This design was run with a modified .lib file in place of the original IHP SG13G2 PDK's. Gate delays, capacitances and power were changed (see the excerpt below), so these are not the results of the original IHP SG13G2. The PDK's .lef, .gds and wire RC files are unchanged.

### config.mk
export PLATFORM = ihp-sg13g2
export DESIGN_NAME = branch_resolver
export DESIGN_NICKNAME = d
export VERILOG_FILES = /design/src/rtl/branch_resolver.sv
export SDC_FILE = /design/constraint.sdc
export NUM_CORES = 1
export LEC_CHECK = 0
export BUFFER_PORTS_ARGS = -buffer_cell sg13g2_buf_2
export CORE_AREA = 18 18 81 84
export CTS_CLUSTER_DIAMETER = 80
export DETAILED_ROUTE_END_ITERATION = 6
export DIE_AREA = 0 0 99 102
export HOLD_SLACK_MARGIN = 0.03
export LIB_FILES = /design/modified/sg13g2_stdcell_typ_1p20V_25C.lib
export RECOVER_POWER = 100
export SYNTH_ARGS = -nofsm -noshare
export SYNTH_HDL_FRONTEND = slang
export SYNTH_SLANG_ARGS = --single-unit
### constraint.sdc
create_clock -name CLK -period 2.6 [get_ports CLK]
set_input_delay 0.39 -clock CLK [delete_from_list [all_inputs] [get_ports CLK]]
set_output_delay 0.39 -clock CLK [all_outputs]
set_load 0.01 [all_outputs]
### src/rtl/branch_resolver.sv
// ----------------------------------------------------------------------------
// branch_resolver
//
// Decode-stage branch unit of the pipelined RAT CPU. It resolves
// BRN/BREQ/BRNE/BRCS/BRCC/CALL/RET/RETI in the same cycle the instruction sits
// in decode, and drives the PC redirect plus the UNCON_BRN / TAKE_COND_BRN
// hints to the downstream NOP generator. It owns the architectural C/Z flags
// and their interrupt shadow copies. After any redirect, a short lockout
// ignores the wrong-path branches that are already in flight.
//
// Ports:
//   CLK, RESET      clock, synchronous active-high reset
//   BR_VALID        decode slot holds a live instruction
//   BR_TYPE[2:0]    0 none, 1 BRN, 2 BREQ, 3 BRNE, 4 BRCS, 5 BRCC, 6 CALL, 7 RET
//   IS_RETI         qualifies BR_TYPE=7 as RETI (restores shadow flags)
//   IMM_ADDR        target for types 1-6
//   RET_ADDR        stack-popped target for type 7
//   FLG_LD          EX-stage ALU writes flags this cycle
//   FLG_C_NEW/Z_NEW EX-stage flag results
//   INT_TAKEN       interrupt accepted this cycle
//   UNCON_BRN       unconditional redirect (BRN/CALL/RET/RETI)
//   TAKE_COND_BRN   conditional branch taken
//   PC_LD           load PC with PC_TARGET
//   PC_TARGET       redirect address (0 when PC_LD=0)
//   FLG_C/FLG_Z     architectural flags (registered)
//   SHADOW_BUSY     lockout counter non-zero
// ----------------------------------------------------------------------------
module branch_resolver #(
  parameter int ADDR_W        = 10,
  parameter int SHADOW_CYCLES = 3
) (
  input  logic              CLK,
  input  logic              RESET,
  input  logic              BR_VALID,
  input  logic [2:0]        BR_TYPE,
  input  logic              IS_RETI,
  input  logic [ADDR_W-1:0] IMM_ADDR,
  input  logic [ADDR_W-1:0] RET_ADDR,
  input  logic              FLG_LD,
  input  logic              FLG_C_NEW,
  input  logic              FLG_Z_NEW,
  input  logic              INT_TAKEN,
  output logic              UNCON_BRN,
  output logic              TAKE_COND_BRN,
  output logic              PC_LD,
  output logic [ADDR_W-1:0] PC_TARGET,
  output logic              FLG_C,
  output logic              FLG_Z,
  output logic              SHADOW_BUSY
);

  localparam int CNT_W = (SHADOW_CYCLES < 2) ? 1 : $clog2(SHADOW_CYCLES + 1);
  localparam logic [CNT_W-1:0] SHADOW_LOAD = CNT_W'(SHADOW_CYCLES);

  typedef enum logic [2:0] {
    BT_NONE = 3'd0,
    BT_BRN  = 3'd1,
    BT_BREQ = 3'd2,
    BT_BRNE = 3'd3,
    BT_BRCS = 3'd4,
    BT_BRCC = 3'd5,
    BT_CALL = 3'd6,
    BT_RET  = 3'd7
  } br_type_e;

  br_type_e         br_type;
  logic [CNT_W-1:0] shadow_cnt;
  logic             shadow_c;
  logic             shadow_z;
  logic             eff_c;
  logic             eff_z;
  logic             req;
  logic             cond_met;
  logic             reti_accept;

  assign br_type = br_type_e'(BR_TYPE);

  // Forward the EX-stage flag result so a flag-setting instruction directly
  // ahead of a branch is evaluated without a stall.
  assign eff_c = FLG_LD ? FLG_C_NEW : FLG_C;
  assign eff_z = FLG_LD ? FLG_Z_NEW : FLG_Z;

  assign SHADOW_BUSY = (shadow_cnt != '0);
  assign req         = BR_VALID & (br_type != BT_NONE) & ~SHADOW_BUSY;
  assign reti_accept = req & (br_type == BT_RET) & IS_RETI;

  always_comb begin
    cond_met = 1'b0;
    unique case (br_type)
      BT_BREQ: cond_met = eff_z;
      BT_BRNE: cond_met = ~eff_z;
      BT_BRCS: cond_met = eff_c;
      BT_BRCC: cond_met = ~eff_c;
      default: cond_met = 1'b0;
    endcase
  end

  // PC_TARGET is forced to zero when no redirect happens, so downstream
  // logic never sees a stale address.
  always_comb begin
    UNCON_BRN     = req & ((br_type == BT_BRN) | (br_type == BT_CALL) | (br_type == BT_RET));
    TAKE_COND_BRN = req & cond_met;
    PC_LD         = UNCON_BRN | TAKE_COND_BRN;
    PC_TARGET     = '0;
    if (PC_LD) begin
      PC_TARGET = (br_type == BT_RET) ? RET_ADDR : IMM_ADDR;
    end
  end

  // Lockout counter. It reloads on every redirect and otherwise counts down
  // to zero.
  always_ff @(posedge CLK) begin
    if (RESET) begin
      shadow_cnt <= '0;
    end else if (PC_LD) begin
      shadow_cnt <= SHADOW_LOAD;
    end else if (SHADOW_BUSY) begin
      shadow_cnt <= shadow_cnt - CNT_W'(1);
    end
  end

  // Flag registers. An interrupt saves the forwarded flags, so a coincident
  // FLG_LD result is preserved across the ISR. The interrupt also wins over
  // a RETI restore and over a plain flag load.
  always_ff @(posedge CLK) begin
    if (RESET) begin
      FLG_C    <= 1'b0;
      FLG_Z    <= 1'b0;
      shadow_c <= 1'b0;
      shadow_z <= 1'b0;
    end else if (INT_TAKEN) begin
      shadow_c <= eff_c;
      shadow_z <= eff_z;
      FLG_C    <= 1'b0;
      FLG_Z    <= 1'b0;
    end else if (reti_accept) begin
      FLG_C <= shadow_c;
      FLG_Z <= shadow_z;
    end else if (FLG_LD) begin
      FLG_C <= FLG_C_NEW;
      FLG_Z <= FLG_Z_NEW;
    end
  end

endmodule

### ihp-sg13g2_excerpts/config.mk
# Excerpt of ihp-sg13g2/config.mk
# The design's config.mk overrides what is set with ?=.
export DONT_USE_CELLS += \
sg13g2_lgcp_1 \
sg13g2_sighold \
sg13g2_slgcp_1 \
sg13g2_dfrbp_2
export CORE_MARGIN ?= 17.5
export PLACE_DENSITY ?= 0.65
export MIN_ROUTING_LAYER    ?= Metal2
export MAX_ROUTING_LAYER    ?= Metal5
### ihp-sg13g2_excerpts/tech.lef
# Excerpt of ihp-sg13g2/lef/sg13g2_tech.lef
LAYER Metal2
  TYPE ROUTING ;
  DIRECTION VERTICAL ;
  PITCH 0.48 ;
  WIDTH 0.20 ;
END Metal2
LAYER Metal3
  TYPE ROUTING ;
  DIRECTION HORIZONTAL ;
  PITCH 0.42 ;
  WIDTH 0.20 ;
END Metal3
LAYER Metal4
  TYPE ROUTING ;
  DIRECTION VERTICAL ;
  PITCH 0.48 ;
  WIDTH 0.20 ;
END Metal4
LAYER Metal5
  TYPE ROUTING ;
  DIRECTION HORIZONTAL ;
  PITCH 0.42 ;
  WIDTH 0.20 ;
END Metal5
# Excerpt of ihp-sg13g2/lef/sg13g2_stdcell.lef
SITE CoreSite
  CLASS CORE ;
  SIZE 0.48 BY 3.78 ;
END CoreSite
### ihp-sg13g2_excerpts/setRC.tcl
# Excerpt of ihp-sg13g2/setRC.tcl
# kohm/um and pF/um, for estimates until the routed wires are extracted.
set_layer_rc -layer Metal2 -resistance 2.53519E-03 -capacitance 1.69121E-04
set_layer_rc -layer Metal3 -resistance 1.54329E-03 -capacitance 1.82832E-04
set_layer_rc -layer Metal4 -resistance 6.31424E-04 -capacitance 1.66454E-04
set_layer_rc -layer Metal5 -resistance 6.84051E-04 -capacitance 8.57431E-05
set_wire_rc -signal -resistance 2.07259E-03 -capacitance 1.73072E-04
set_wire_rc -clock -resistance 2.48603E-03 -capacitance 1.44812E-04
### ihp-sg13g2_excerpts/modified/cells.lib
/* modified .lib (not the original values) */
/* An excerpt, not the whole library; the values are the modified ones that the flow read. It holds,
   for a selection of cell families, the type with the most instances after synthesis of run 1. It
   also covers part of the worst setup path after layout of run 1. Some of that path's arcs have
   their delay table, with only the index points near the path's slews and loads. Where several
   tables fit an arc's edges, the slowest sets its delay; tables that set no delay on this path are
   left out. The other tables are samples, cut to their first index points. Everything else is left
   out. */
/* /design/modified/sg13g2_stdcell_typ_1p20V_25C.lib (modified) */
library (sg13g2_stdcell_typ_1p20V_25C) {
  delay_model : table_lookup;
  capacitive_load_unit (1,pf);
  leakage_power_unit : "1pW";
  time_unit : "1ns";
  voltage_unit : "1V";
  nom_voltage : 1.2;
  power_lut_template (POWER_7x7ds1) {
    variable_1 : input_transition_time;
    variable_2 : total_output_net_capacitance;
  }
  lu_table_template (TIMING_DELAY_7x7ds1) {
    variable_1 : input_net_transition;
    variable_2 : total_output_net_capacitance;
  }
  power_lut_template (passive_POWER_7x1ds1) {
    variable_1 : input_transition_time;
  }
  cell (sg13g2_a22oi_1) {
    area : 10.8486;
    cell_leakage_power : 83.319;
    pin (Y) {
      direction : "output";
      function : "!((A1*A2)+(B1*B2))";
      timing () {
        related_pin : "A1";
        timing_sense : negative_unate;
        timing_type : combinational;
        when : "(A2 * B1)";
        cell_rise (TIMING_DELAY_7x7ds1) {
          index_1 ("0.0966, 0.174");
          index_2 ("0.001, 0.0234");
          values ( \
            "0.100074, 0.267004", \
            "0.120354, 0.300826" \
          );
        }
      }
      timing () {
        related_pin : "A2";
        timing_sense : negative_unate;
        timing_type : combinational;
        when : "(A1 * B1)";
        cell_rise (TIMING_DELAY_7x7ds1) {
          index_1 ("0.0186, 0.0966, 0.174");
          index_2 ("0.001, 0.0234, 0.039");
          values ( \
            "0.0748975, 0.234447, 0.343603", \
            "0.111553, 0.27566, 0.385491", \
            "0.1345, 0.310256, 0.420901" \
          );
        }
      }
      internal_power () {
        related_pin : "B2";
        rise_power (POWER_7x7ds1) {
          index_1 ("0.0186, 0.0966");
          index_2 ("0.001, 0.0234");
          values ( \
            "0.00149299, 0.00163397", \
            "0.00134021, 0.00150351" \
          );
        }
      }
    }
    pin (A1) {
      direction : "input";
      capacitance : 0.002576;
    }
    pin (A2) {
      direction : "input";
      capacitance : 0.00256942;
    }
    pin (B1) {
      direction : "input";
      capacitance : 0.00252143;
    }
    pin (B2) {
      direction : "input";
      capacitance : 0.00250277;
    }
  }
  cell (sg13g2_and2_1) {
    area : 9.072;
    cell_leakage_power : 79.8138;
    pin (X) {
      direction : "output";
      function : "(A*B)";
      timing () {
        related_pin : "A";
        timing_sense : positive_unate;
        timing_type : combinational;
        cell_rise (TIMING_DELAY_7x7ds1) {
          index_1 ("0.0186, 0.0966");
          index_2 ("0.001, 0.0234, 0.039");
          values ( \
            "0.078231, 0.159397, 0.210966", \
            "0.116215, 0.198529, 0.250009" \
          );
        }
      }
    }
    pin (A) {
      direction : "input";
      capacitance : 0.00188149;
    }
    pin (B) {
      direction : "input";
      capacitance : 0.00187673;
    }
  }
  cell (sg13g2_buf_1) {
    area : 7.2576;
    cell_leakage_power : 89.3568;
    pin (X) {
      direction : "output";
      function : "A";
      timing () {
        related_pin : "A";
        timing_sense : positive_unate;
        timing_type : combinational;
        cell_fall (TIMING_DELAY_7x7ds1) {
          index_1 ("0.174, 0.3294");
          index_2 ("0.001, 0.0234, 0.039, 0.0648");
          values ( \
            "0.109638, 0.170003, 0.206463, 0.26636", \
            "0.138034, 0.202373, 0.238734, 0.298697" \
          );
        }
      }
    }
    pin (A) {
      direction : "input";
      capacitance : 0.00217285;
    }
  }
  cell (sg13g2_dfrbpq_1) {
    area : 48.9888;
    cell_leakage_power : 520.726;
    pin (Q) {
      direction : "output";
      function : "IQ";
      timing () {
        related_pin : "CLK";
        timing_sense : non_unate;
        timing_type : rising_edge;
        cell_rise (TIMING_DELAY_7x7ds1) {
          index_1 ("0.0186, 0.0966");
          index_2 ("0.001, 0.0234");
          values ( \
            "0.146933, 0.208263", \
            "0.18225, 0.24412" \
          );
        }
      }
    }
    pin (CLK) {
      direction : "input";
      capacitance : 0.0025758;
      internal_power () {
        rise_power (passive_POWER_7x1ds1) {
          index_1 ("0.0186, 0.0966, 0.174");
          values ( \
            "0.00784323, 0.00756895, 0.0075877" \
          );
        }
      }
    }
    pin (D) {
      direction : "input";
      capacitance : 0.00132025;
    }
    pin (RESET_B) {
      direction : "input";
      capacitance : 0.00473059;
    }
    ff (IQ,IQN) {
      clear : "RESET_B'";
      clocked_on : "CLK";
      next_state : "D";
    }
  }
  cell (sg13g2_inv_1) {
    area : 5.4432;
    cell_leakage_power : 70.5636;
    pin (Y) {
      direction : "output";
      function : "!(A)";
      timing () {
        related_pin : "A";
        timing_sense : negative_unate;
        timing_type : combinational;
        cell_rise (TIMING_DELAY_7x7ds1) {
          index_1 ("0.0186, 0.0966");
          index_2 ("0.001, 0.0234");
          values ( \
            "0.031464, 0.129892", \
            "0.0609451, 0.19489" \
          );
        }
      }
    }
    pin (A) {
      direction : "input";
      capacitance : 0.00240866;
    }
  }
  cell (sg13g2_mux2_1) {
    area : 18.144;
    cell_leakage_power : 201.998;
    pin (X) {
      direction : "output";
      function : "(!S*A0)+(S*A1)";
      timing () {
        related_pin : "S";
        timing_sense : negative_unate;
        timing_type : combinational;
        when : "(A0 * !A1)";
        cell_fall (TIMING_DELAY_7x7ds1) {
          index_1 ("0.0186, 0.0966, 0.174");
          index_2 ("0.001, 0.0234, 0.039");
          values ( \
            "0.169101, 0.249714, 0.293789", \
            "0.20983, 0.290356, 0.33458", \
            "0.235785, 0.316167, 0.360572" \
          );
        }
      }
    }
    pin (A0) {
      direction : "input";
      capacitance : 0.00194638;
    }
    pin (A1) {
      direction : "input";
      capacitance : 0.00201923;
    }
    pin (S) {
      direction : "input";
      capacitance : 0.00353522;
    }
  }
  cell (sg13g2_nand2_1) {
    area : 7.2576;
    cell_leakage_power : 46.31;
    pin (Y) {
      direction : "output";
      function : "!(A*B)";
      timing () {
        related_pin : "A";
        timing_sense : negative_unate;
        timing_type : combinational;
        cell_fall (TIMING_DELAY_7x7ds1) {
          index_1 ("0.174, 0.3294, 0.6408");
          index_2 ("0.001, 0.0234");
          values ( \
            "0.0822159, 0.251497", \
            "0.104168, 0.321444", \
            "0.135298, 0.424656" \
          );
        }
      }
      internal_power () {
        related_pin : "B";
        rise_power (POWER_7x7ds1) {
          index_1 ("0.0186, 0.0966, 0.174");
          index_2 ("0.001, 0.0234, 0.039");
          values ( \
            "0.000978257, 0.00105225, 0.00103987", \
            "0.000901751, 0.000983979, 0.000986585", \
            "0.000960095, 0.000953052, 0.000971662" \
          );
        }
      }
    }
    pin (A) {
      direction : "input";
      capacitance : 0.00253962;
    }
    pin (B) {
      direction : "input";
      capacitance : 0.00262075;
    }
  }
  cell (sg13g2_nor2b_1) {
    area : 9.072;
    cell_leakage_power : 96.3909;
    pin (Y) {
      direction : "output";
      function : "!(A+!B_N)";
      timing () {
        related_pin : "A";
        timing_sense : negative_unate;
        timing_type : combinational;
        cell_rise (TIMING_DELAY_7x7ds1) {
          index_1 ("0.0186, 0.0966, 0.174");
          index_2 ("0.001, 0.0234, 0.039");
          values ( \
            "0.0604006, 0.28743, 0.441618", \
            "0.0996145, 0.347746, 0.50213", \
            "0.120754, 0.404931, 0.56175" \
          );
        }
      }
    }
    pin (A) {
      direction : "input";
      capacitance : 0.00216338;
    }
    pin (B_N) {
      direction : "input";
      capacitance : 0.00167679;
    }
  }
  cell (sg13g2_or4_1) {
    area : 14.5152;
    cell_leakage_power : 145.208;
    pin (X) {
      direction : "output";
      function : "(A+B+C+D)";
      timing () {
        related_pin : "A";
        timing_sense : positive_unate;
        timing_type : combinational;
        cell_rise (TIMING_DELAY_7x7ds1) {
          index_1 ("0.0186, 0.0966, 0.174");
          index_2 ("0.001, 0.0234, 0.039");
          values ( \
            "0.0898415, 0.182464, 0.24123", \
            "0.147138, 0.239557, 0.298343", \
            "0.186731, 0.280792, 0.339364" \
          );
        }
      }
    }
    pin (A) {
      direction : "input";
      capacitance : 0.00256197;
    }
    pin (B) {
      direction : "input";
      capacitance : 0.00247218;
    }
    pin (C) {
      direction : "input";
      capacitance : 0.00243975;
    }
    pin (D) {
      direction : "input";
      capacitance : 0.00235847;
    }
  }
  cell (sg13g2_tiehi) {
    area : 7.2576;
    cell_leakage_power : 56.9048;
    pin (L_HI) {
      direction : "output";
      function : "1";
    }
  }
}
Results with the modified .lib:
# --- The excerpt's cells in the synthesized netlist of run 1 ---
synth_cell_usage:
  columns: ["cell_type", "count", "total_area_um2"]
  rows:
  - ["nand2_1", 24, 174.2]
  - ["a22oi_1", 12, 130.2]
  - ["dfrbpq_1", 6, 293.9]
  - ["mux2_1", 4, 72.6]
  - ["nor2b_1", 4, 36.3]
  - ["and2_1", 3, 27.2]
  - ["buf_1", 2, 14.5]
  - ["inv_1", 2, 10.9]
  - ["or4_1", 1, 14.5]
  - ["tiehi", 1, 7.3]
  - ["types not in the excerpt (13)", 23, 232.2]
  - ["all cells", 82, 1013.8]

# --- Slew, load and delay along the final worst setup path of run 1 ---
# With extracted wires. A load is pins plus wire; the timer also models wire resistance, so a delay can differ from the table's value at that load.
layout_launch:
  kind: "in2out"
  port_arrival_ns: 0.3900
layout_path_arcs:
  columns: ["cell_type", "arc", "edge_in_out", "wire_delay_in_ns", "in_slew_ns", "fanout", "output_load_pF", "arc_delay_ns", "t_out_ns"]
  rows:
  - ["buf_1", "A->X", "rise->rise", 0.0000, 0.0000, 2, 0.0094, 0.0690, 0.4590]
  - ["mux2_1", "S->X", "rise->fall", 0.0001, 0.0481, 5, 0.0183, 0.2464, 0.7056]
  - ["a22oi_1", "A1->Y", "fall->rise", 0.0002, 0.0979, 4, 0.0155, 0.2087, 0.9144]
  - ["nand2_1", "A->Y", "rise->fall", 0.0001, 0.2024, 5, 0.0179, 0.2208, 1.1353]
  - ["buf_1", "A->X", "fall->fall", 0.0001, 0.1828, 7, 0.0246, 0.1745, 1.3099]
  - ["a22oi_1", "A2->Y", "fall->rise", 0.0003, 0.0872, 1, 0.0044, 0.1321, 1.4422]
  - ["buf_1", "A->X", "rise->rise", 0.0000, 0.0971, 1, 0.0132, 0.1238, 1.5661]
layout_path_end:
  arrival_ns: 1.5664
  required_ns: 2.2100
  slack_ns: 0.6436

Results with the modified .lib:
==> impl_metrics.ini, run 1 <==
[run_status]
outcome = completed

[critical_path]
cp-start-kind = input port
reg2reg_setup_slack_ps = 1400
r2r_cells = 4
regToRegStartpoint = shadow_cnt[1]
max_stage_delay_ps = 250
worst-path-buf-inv = 3
cp.required_ps = 2210
crit_chain = buf_1 > mux2_1 > a22oi_1 > nand2_1 > buf_1 > a22oi_1 > buf_1
end_kind = primary output
crit_top_cell = buf_1
path_delay_family = buffers and inverters
slowest_stage = mux2_1
r2r_end = shadow_cnt[0]
crit_type = in2out
worst-path-max-fanout = 7
arrival_ps = 1570

[die]
ios = 47
rows = 17
fp.dieH_um = 102
taps = 0
die_width_um = 99
design.core.area_um2 = 4010
start_util_pct = 25.29
die-area_um2 = 10100

[min_path]
holdPathStages = 2
hold_start = shadow_cnt[1]
hold_path_end = shadow_cnt[0]
hold_path_class = reg2reg

[timing]
finalHoldViolCount = 0
setup_viol = 0
fanout_violations = 0
holdWs_ps = 327.8
period_share_pct = 75.24
worstMarginPinSlew_ps = 216.2
rsz0062_at_grt = false
finalMaxSlewViolations = 0
tns_ps = 0
fin_worst_skew_ps = 2.326
max_freq_mhz = 511.2
min_period_ps = 1956
slew_headroom_pct = 91.38

[synth]
synthTopCellsByArea = dfrbpq_1 29%, nand2_1 17%, a22oi_1 13%, mux2_1 7.2%, a21oi_1 6.3%
ys_seq_area_share_pct = 28.99
netlist_area_um2 = 1014
syn_inst = 82
synthDominantCellAreaShare_pct = 28.99
ys_seq_elements = 6
synth.distinct_cells = 23
yosys.area.top_type = dfrbpq_1
syn_area_per_cell_um2 = 12.37
yosys_warnings = 1

[detailed_routing]
drcViolationCount = 0
firstDrtPassIters = 4
dr.first_iter.drc_count = 25
wl_mm = 2.841
wire_per_inst_um = 20.89
vias_per_cell = 5.044
vias = 686
ant_nets = 0

[pwr]
p_int_w = 0.0001244
sw_frac_of_total_pct = 30.10
pwr-share-seq_pct = 52.8
pwr-share-clk_pct = 19.3
powerDensity_nw_per_um2 = 123.1
p_switching_w = 0.00005362
p_comb_share_pct = 27.9
vdd_drop_max_v = 0.0009261
p_leak_nw = 152.6
total_power_w = 0.0001782

[place]
place.gp.congestion = 0.4781
dp_hpwl_mm = 2.527
portBuffers = 46

[finish]
drive_gt1_share_pct = 24.26
fin_util_pct = 36.11
syn_to_final_growth_pct = 42.75
antenna_cells = 0
fin_nets = 169

[clock_network]
root_buffer = buf_2
post_cts_resize_count = 0
clock_path_buffers = 2
clock-sinks = 6
clk_latency_ps = 150
h-tree-depth = 1
cts_setup_buffers = 0
cts_tree = done
clk_pin_slew_ps = 40
numCtsBuffers = 3
cts_hold_buf = 0

[grt]
grt.overflow.total = 0
grt_max_degree = 9
grt_pass1_vias = 698
grt_pass1_wl_mm = 4.428
track_usage_pct = 4.047
antenna_found_initial = 0

[flow_run]
maxCapViolations = 0
-- worst max path at each step --
stage / start / endpoint / slack, ps / cells after the start
after global routing: FLG_LD / PC_TARGET[5] / 490 / 7
after detailed placement: FLG_LD / PC_TARGET[0] / 650 / 7
final: FLG_LD / PC_TARGET[0] / 640 / 7
after CTS: FLG_LD / PC_TARGET[0] / 650 / 7
after floorplan: FLG_LD / PC_TARGET[2] / 1030 / 5
after global placement: FLG_LD / PC_TARGET[8] / 690 / 7
-- cell families after synthesis --
group / share of synthesized area [%]
AOI/OAI and AO/OA: 20.54
muxes: 7.159
other: 0.7159
and+or+nand+nor: 37.76
buffers and inverters: 4.832
DFF: 28.99
-- flip-flops by register name, indices dropped and copies added (netlist names) --
register / cells
FLG_C: 1
FLG_Z: 1
shadow_c: 1
shadow_cnt: 2
shadow_z: 1
-- final cells by class --
cell class                      count  area, um2
Clock buffer                        3      27.22
Fill cell                         300       2562
Inverter                            2      10.89
Timing Repair Buffer               50      415.5
Multi-Input combinational cell     69      656.8
Sequential cell                     6      293.9
Tie cell                            6      43.55
-- synthesized netlist by cell type --
library cell and number:
nand2b_1 1, buf_4 1, inv_1 2, or4_1 1
nor2b_1 4, nand2_2 1, nand3_1 1, a21oi_1 7
a22oi_1 12, dfrbpq_1 6, buf_1 2, buf_2 1
a221oi_1 1, or3_1 1, or2_1 1, nand2_1 24
nand4_1 1, tiehi 1, mux2_1 4, nor2_2 2
and3_1 2, and2_1 3, nor2_1 3
-- layout by cell type (no fill, tap or decap) --
| master | instances |
|---|---|
| a21oi_1 | 7 |
| and3_1 | 2 |
| or3_1 | 1 |
| nand3_1 | 1 |
| tiehi | 6 |
| or4_1 | 1 |
| buf_1 | 21 |
| nand2b_1 | 1 |
| a221oi_1 | 1 |
| mux2_1 | 4 |
| dfrbpq_1 | 6 |
| nand2_1 | 25 |
| nor2_2 | 1 |
| nand4_1 | 1 |
| inv_1 | 2 |
| nor2b_1 | 4 |
| or2_1 | 1 |
| buf_2 | 32 |
| and2_1 | 3 |
| nor2_1 | 4 |
| a22oi_1 | 12 |
-- worst register-to-register path, delay by kind of cell, from the launching register on --
| family | cells | stage delay [ps] |
|---|---|---|
| simple gates | 3 | 790 |
| flops | 1 | 170 |
| compound gates | 1 | 120 |
-- power groups by stage --
stage	clock, W	sequential (W)	combinational, W
2_1_floorplan	0	0.0000953	0.0000258
3_3_place_gp	0	0.0000952	0.0000517
3_5_place_dp	0	0.0000954	0.0000523
4_1_cts	0.0000349	0.0000943	0.0000526
5_1_grt	0.0000414	0.0000944	0.0000575
6_report	0.0000343	0.0000941	0.0000497
-- routing by layer --
layer | global-route usage, % | routed length [um]
Metal2 | 11.47 | 1732
Metal3 | 5.351 | 1097
Metal4 | 0 | 12
Metal5 | 0 | 0
-- stage by stage --
stage | cell area (um2) | worst slack (ps) | std cells
3_5_place_dp | 1459 | 652.7 | 133
5_1_grt | 1448 | 489.6 | 136
4_1_cts | 1486 | 650.6 | 136
3_3_place_gp | 1459 | 690.3 | 133
6_report | 1448 | 643.7 | 136
2_1_floorplan | 1051 | 1035 | 87
Power figures use the tool's default switching activity.
==> run 2, diff against run 1 <==
Clock period 2.6 ns to 1.7 ns, I/O delays scaled along.
Results with the modified .lib:
==> impl_metrics.ini, run 2 (synthesized netlist as in run 1, its figures left out) <==
[critical_path]
cp.required_ps = 1440
crit_type = in2out
cp-start-kind = input port
r2r_cells = 5
reg2reg_setup_slack_ps = 640
end_kind = primary output
regToRegStartpoint = shadow_cnt[1]
r2r_end = shadow_cnt[0]
arrival_ps = 1370
worst-path-max-fanout = 7

[clock_network]
clk_latency_ps = 150
numCtsBuffers = 3
cts_tree = done
root_buffer = buf_2
clock-sinks = 6
clock_path_buffers = 2
h-tree-depth = 1
clk_pin_slew_ps = 30

[detailed_routing]
vias_per_cell = 5.079
wire_per_inst_um = 22.06
vias = 706
wl_metal3_mm = 1.200
dr.first_iter.drc_count = 33
wl_metal2_mm = 1.849
drcViolationCount = 0
ant_nets = 0
wl_mm = 3.067
firstDrtPassIters = 4
metal4_length_um = 18

[die]
die-area_um2 = 10100
rows = 17
die_width_um = 99
taps = 0
ios = 47
design.core.area_um2 = 4010
start_util_pct = 25.29
fp.dieH_um = 102

[finish]
layout_common_cells = 37 x buf_2, 25 x nand2_1, 18 x buf_1, 12 x a22oi_1, 7 x a21oi_1
largest-register = shadow_cnt
drive_gt1_share_pct = 28.78
fin_nets = 172
final_common_cell = buf_2
fin_cells = 139
antenna_cells = 0
largest_reg_flops = 2
syn_to_final_growth_pct = 46.87

[pwr]
vdd_drop_max_v = 0.002515
powerDensity_nw_per_um2 = 182.6
p_leak_nw = 153.0

[timing]
tns_ps = 0
finalHoldViolCount = 0
period_share_pct = 95.75
fanout_violations = 0
setup_viol = 0
slew_headroom_pct = 92.36
fin_worst_skew_ps = 1.861
rsz0062_at_grt = false
worstMarginPinSlew_ps = 191.5
max_freq_mhz = 614.4
min_period_ps = 1628
finalMaxSlewViolations = 0

[grt]
grt_pass1_vias = 748
grt.overflow.total = 0
track_usage_pct = 4.276
antenna_found_initial = 0
grt_pass1_wl_mm = 4.737
grt_max_degree = 9

[run_status]
outcome = completed

[place]
dp_cells = 135
portBuffers = 46
place.gp.congestion = 0.4784
dp_hpwl_mm = 2.732

[min_path]
hold_path_end = shadow_cnt[1]
holdPathStages = 2
hold_path_class = in2reg
hold_start = RESET

[flow_run]
maxCapViolations = 0
==> run 2: per-stage QoR <==
step | area, um2 | worst slack [ps] | utilization, % | hold WS [ps] | power [W]
after floorplan | 1051 | 405.0 | - | 306.2 | 0.0001851
after global placement | 1473 | 133.8 | 36.74 | 330.0 | 0.0002250
after detailed placement | 1473 | 100.0 | 36.74 | 348.8 | 0.0002282
after CTS | 1501 | 54.19 | 37.42 | 262.1 | 0.0002765
after global routing | 1490 | 12.29 | 37.15 | 262.0 | 0.0002940
final | 1490 | 72.31 | 37.15 | 258.0 | 0.0002720
==> run 2: metal layers <==
layer / share of wire (%) / vias up / global-route usage, %
Metal5: 0 / - / 0
Metal4: 0.59 / 0 / 0
Metal3: 39 / 6 / 6.132
Metal2: 60 / 298 / 11.52
Metal1: - / 402 / -
==> run 2: timing repair <==
item | in CTS | in global routing
hold buffers | 0 | 0
setup buffers | 0 | 1
resized for setup | 0 | 0
setup endpoints to repair | 0 | 7
==> run 2: where the power goes <==
part,internal (W),switching (W)
registers,0.000142,0.00000247
clock network,0.0000203,0.0000271
logic,0.0000300,0.0000498
total,0.000192,0.0000794
==> run 2: layout make-up <==
| cell class | instances | area [um2] |
|---|---|---|
| fillers | 290 | 2520 |
| multi-input cells | 69 | 660.4 |
| repair buffers | 53 | 453.6 |
| flip-flops and latches | 6 | 293.9 |
| tie cells | 6 | 43.55 |
| clock buffers | 3 | 27.22 |
| inverters | 2 | 10.89 |
==> run 2: worst max-delay path by stage <==
stage                        startpoint           end  cells past startpoint
after floorplan                  FLG_LD  PC_TARGET[2]                      5
after global placement           FLG_LD  PC_TARGET[8]                      7
after detailed placement         FLG_LD  PC_TARGET[6]                      7
after CTS                 shadow_cnt[1]  PC_TARGET[6]                      6
after global routing             FLG_LD  PC_TARGET[2]                      7
final                            FLG_LD  PC_TARGET[7]                      8
==> run 2: critical path, stage by stage <==
cell     delay (ps)
buf_1            70
mux2_1          210
a21oi_1         110
or4_1           280
buf_4           110
buf_1           100
a22oi_1         110
buf_1           130
==> run 3, diff against run 2 <==
Settings changed: CELL_PAD_IN_SITES_DETAIL_PLACEMENT set to 1, CELL_PAD_IN_SITES_GLOBAL_PLACEMENT set to 1, CORE_AREA 18 18 81 84 to unset, CORE_UTILIZATION set to 26, DIE_AREA 0 0 99 102 to unset, PLACE_DENSITY_LB_ADDON set to 0.1.
Results with the modified .lib:
==> impl_metrics.ini, run 3 (synthesized netlist as in run 1, its figures left out) <==
[finish]
stdcell_area_um2 = 1491
final_common_cell = buf_2
layout_common_cells = 37 x buf_2, 23 x nand2_1, 17 x buf_1, 12 x a22oi_1, 7 x a21oi_1
antenna_cells = 0
largest_reg_flops = 2
syn_to_final_growth_pct = 47.05
fin_nets = 171
fin_util_pct = 39.83
fillers = 318
drive_gt1_share_pct = 31.16
largest-register = shadow_cnt

[timing]
slew_headroom_pct = 92.37
fanout_violations = 0
worstMarginPinSlew_ps = 191.3
fin_worst_skew_ps = 3.003
setup_viol = 0
fin_ws_ps = 78.85
rsz0062_at_grt = false
finalMaxSlewViolations = 0
max_freq_mhz = 616.8
tns_ps = 0
min_period_ps = 1621
period_share_pct = 95.36
finalHoldViolCount = 0

[clock_network]
clk_pin_slew_ps = 40
numCtsBuffers = 3
clock-sinks = 6
clk_latency_ps = 150
h-tree-depth = 1
clock_path_buffers = 2
cts_tree = done
root_buffer = buf_2
cts_hold_buf = 0

[grt]
track_usage_pct = 4.947
grt_busiest_layer = Metal2
grt.overflow.total = 0
metal2_usage_pct = 13.87
antenna_found_initial = 0
use_metal3_pct = 6.872
metal4_usage_pct = 0
grt_pass1_vias = 814
grt_max_degree = 9
grt_pass1_wl_mm = 5.076

[die]
fp.dieH_um = 97.46
rows = 16
start_util_pct = 27.08
design.core.area_um2 = 3745
die_width_um = 97.46
ios = 47
taps = 0
die-area_um2 = 9497

[run_status]
outcome = completed

[critical_path]
path_depth = 7
end_kind = primary output
worst-path-max-fanout = 8
cp.required_ps = 1440
crit_chain = buf_2 > mux2_1 > nor2_2 > or4_1 > buf_4 > a22oi_1 > buf_1
cp-start-kind = input port
path_delay_family = simple AND/OR/NAND/NOR gates
worst-path-buf-inv = 3
max_stage_delay_ps = 330
crit_type = in2out
reg2reg_setup_slack_ps = 680
slowest_stage = or4_1
arrival_ps = 1370
r2r_cells = 4

[place]
placed_cell_area_um2 = 1468
portBuffers = 46
place.gp.congestion = 0.4544
dp_slack_ps = 27.34
dp_hpwl_mm = 2.916

[detailed_routing]
drcViolationCount = 0
ant_nets = 0
vias = 748
metal4_length_um = 14
wl_metal2_mm = 1.955
wl_metal3_mm = 1.281
vias_per_cell = 5.420
firstDrtPassIters = 4
wire_per_inst_um = 23.56
dr.first_iter.drc_count = 18
wl_mm = 3.251

[min_path]
holdPathStages = 2
hold_path_class = in2reg

[flow_run]
maxCapViolations = 0

[pwr]
total_power_w = 0.0002756
powerDensity_nw_per_um2 = 184.8
vdd_drop_max_v = 0.001732
p_leak_nw = 122.1
## run 3: cell count changes in the layout (fill, tap and decap cells not counted), sizes merged
cell	before	now
buf	56	55
## run 3: metal layers
| layer | part of all wire [%] | vias to the layer above |
|---|---|---|
| Metal5 | 0 | - |
| Metal4 | 0.43 | 0 |
| Metal3 | 39 | 2 |
| Metal2 | 60 | 348 |
| Metal1 | - | 398 |
## run 3: power breakdown
| group | total, W | switching [W] | internal, W |
|---|---|---|---|
| registers | 0.000144 | 0.00000224 | 0.000142 |
| logic | 0.0000813 | 0.0000511 | 0.0000302 |
| clock network | 0.0000500 | 0.0000295 | 0.0000204 |
| total | 0.000276 | 0.0000829 | 0.000193 |
## run 3: worst paths after layout
check,startpoint,end
max,FLG_LD,PC_TARGET[7]
min,RESET,shadow_cnt[1]
max reg2reg,FLG_Z,shadow_cnt[0]
min reg2reg,shadow_cnt[1],shadow_cnt[0]
## run 3: repair_timing
item                                    4_1_cts  5_1_grt
endpoints found under the setup margin        0        8
setup buffers                                 0        1
gates resized for setup                       0        3
hold endpoints to repair                      0        0
## run 3: final cells by class
type / count / area [um2] / share of cell area, %
Sequential cell: 6 / 293.9 / 19.71
Timing Repair Buffer: 52 / 446.3 / 29.93
Multi-Input combinational cell: 69 / 669.5 / 44.89
Clock buffer: 3 / 27.22 / 1.825
Inverter: 2 / 10.89 / 0.7299
Tie cell: 6 / 43.55 / 2.920
## run 3: through the flow
stage | hold slack (ps) | std cells
floorplan | 306.2 | 87
global placement | 336.3 | 134
detailed placement | 342.6 | 134
CTS | 267.4 | 137
global route | 271.7 | 138
finish | 266.0 | 138
## run 3: worst reg2reg max path, stage by stage (launching register included)
cell      delay (ps)
dfrbpq_1         170
mux2_1           180
nor2_2           100
or4_1            330
a21oi_1          110
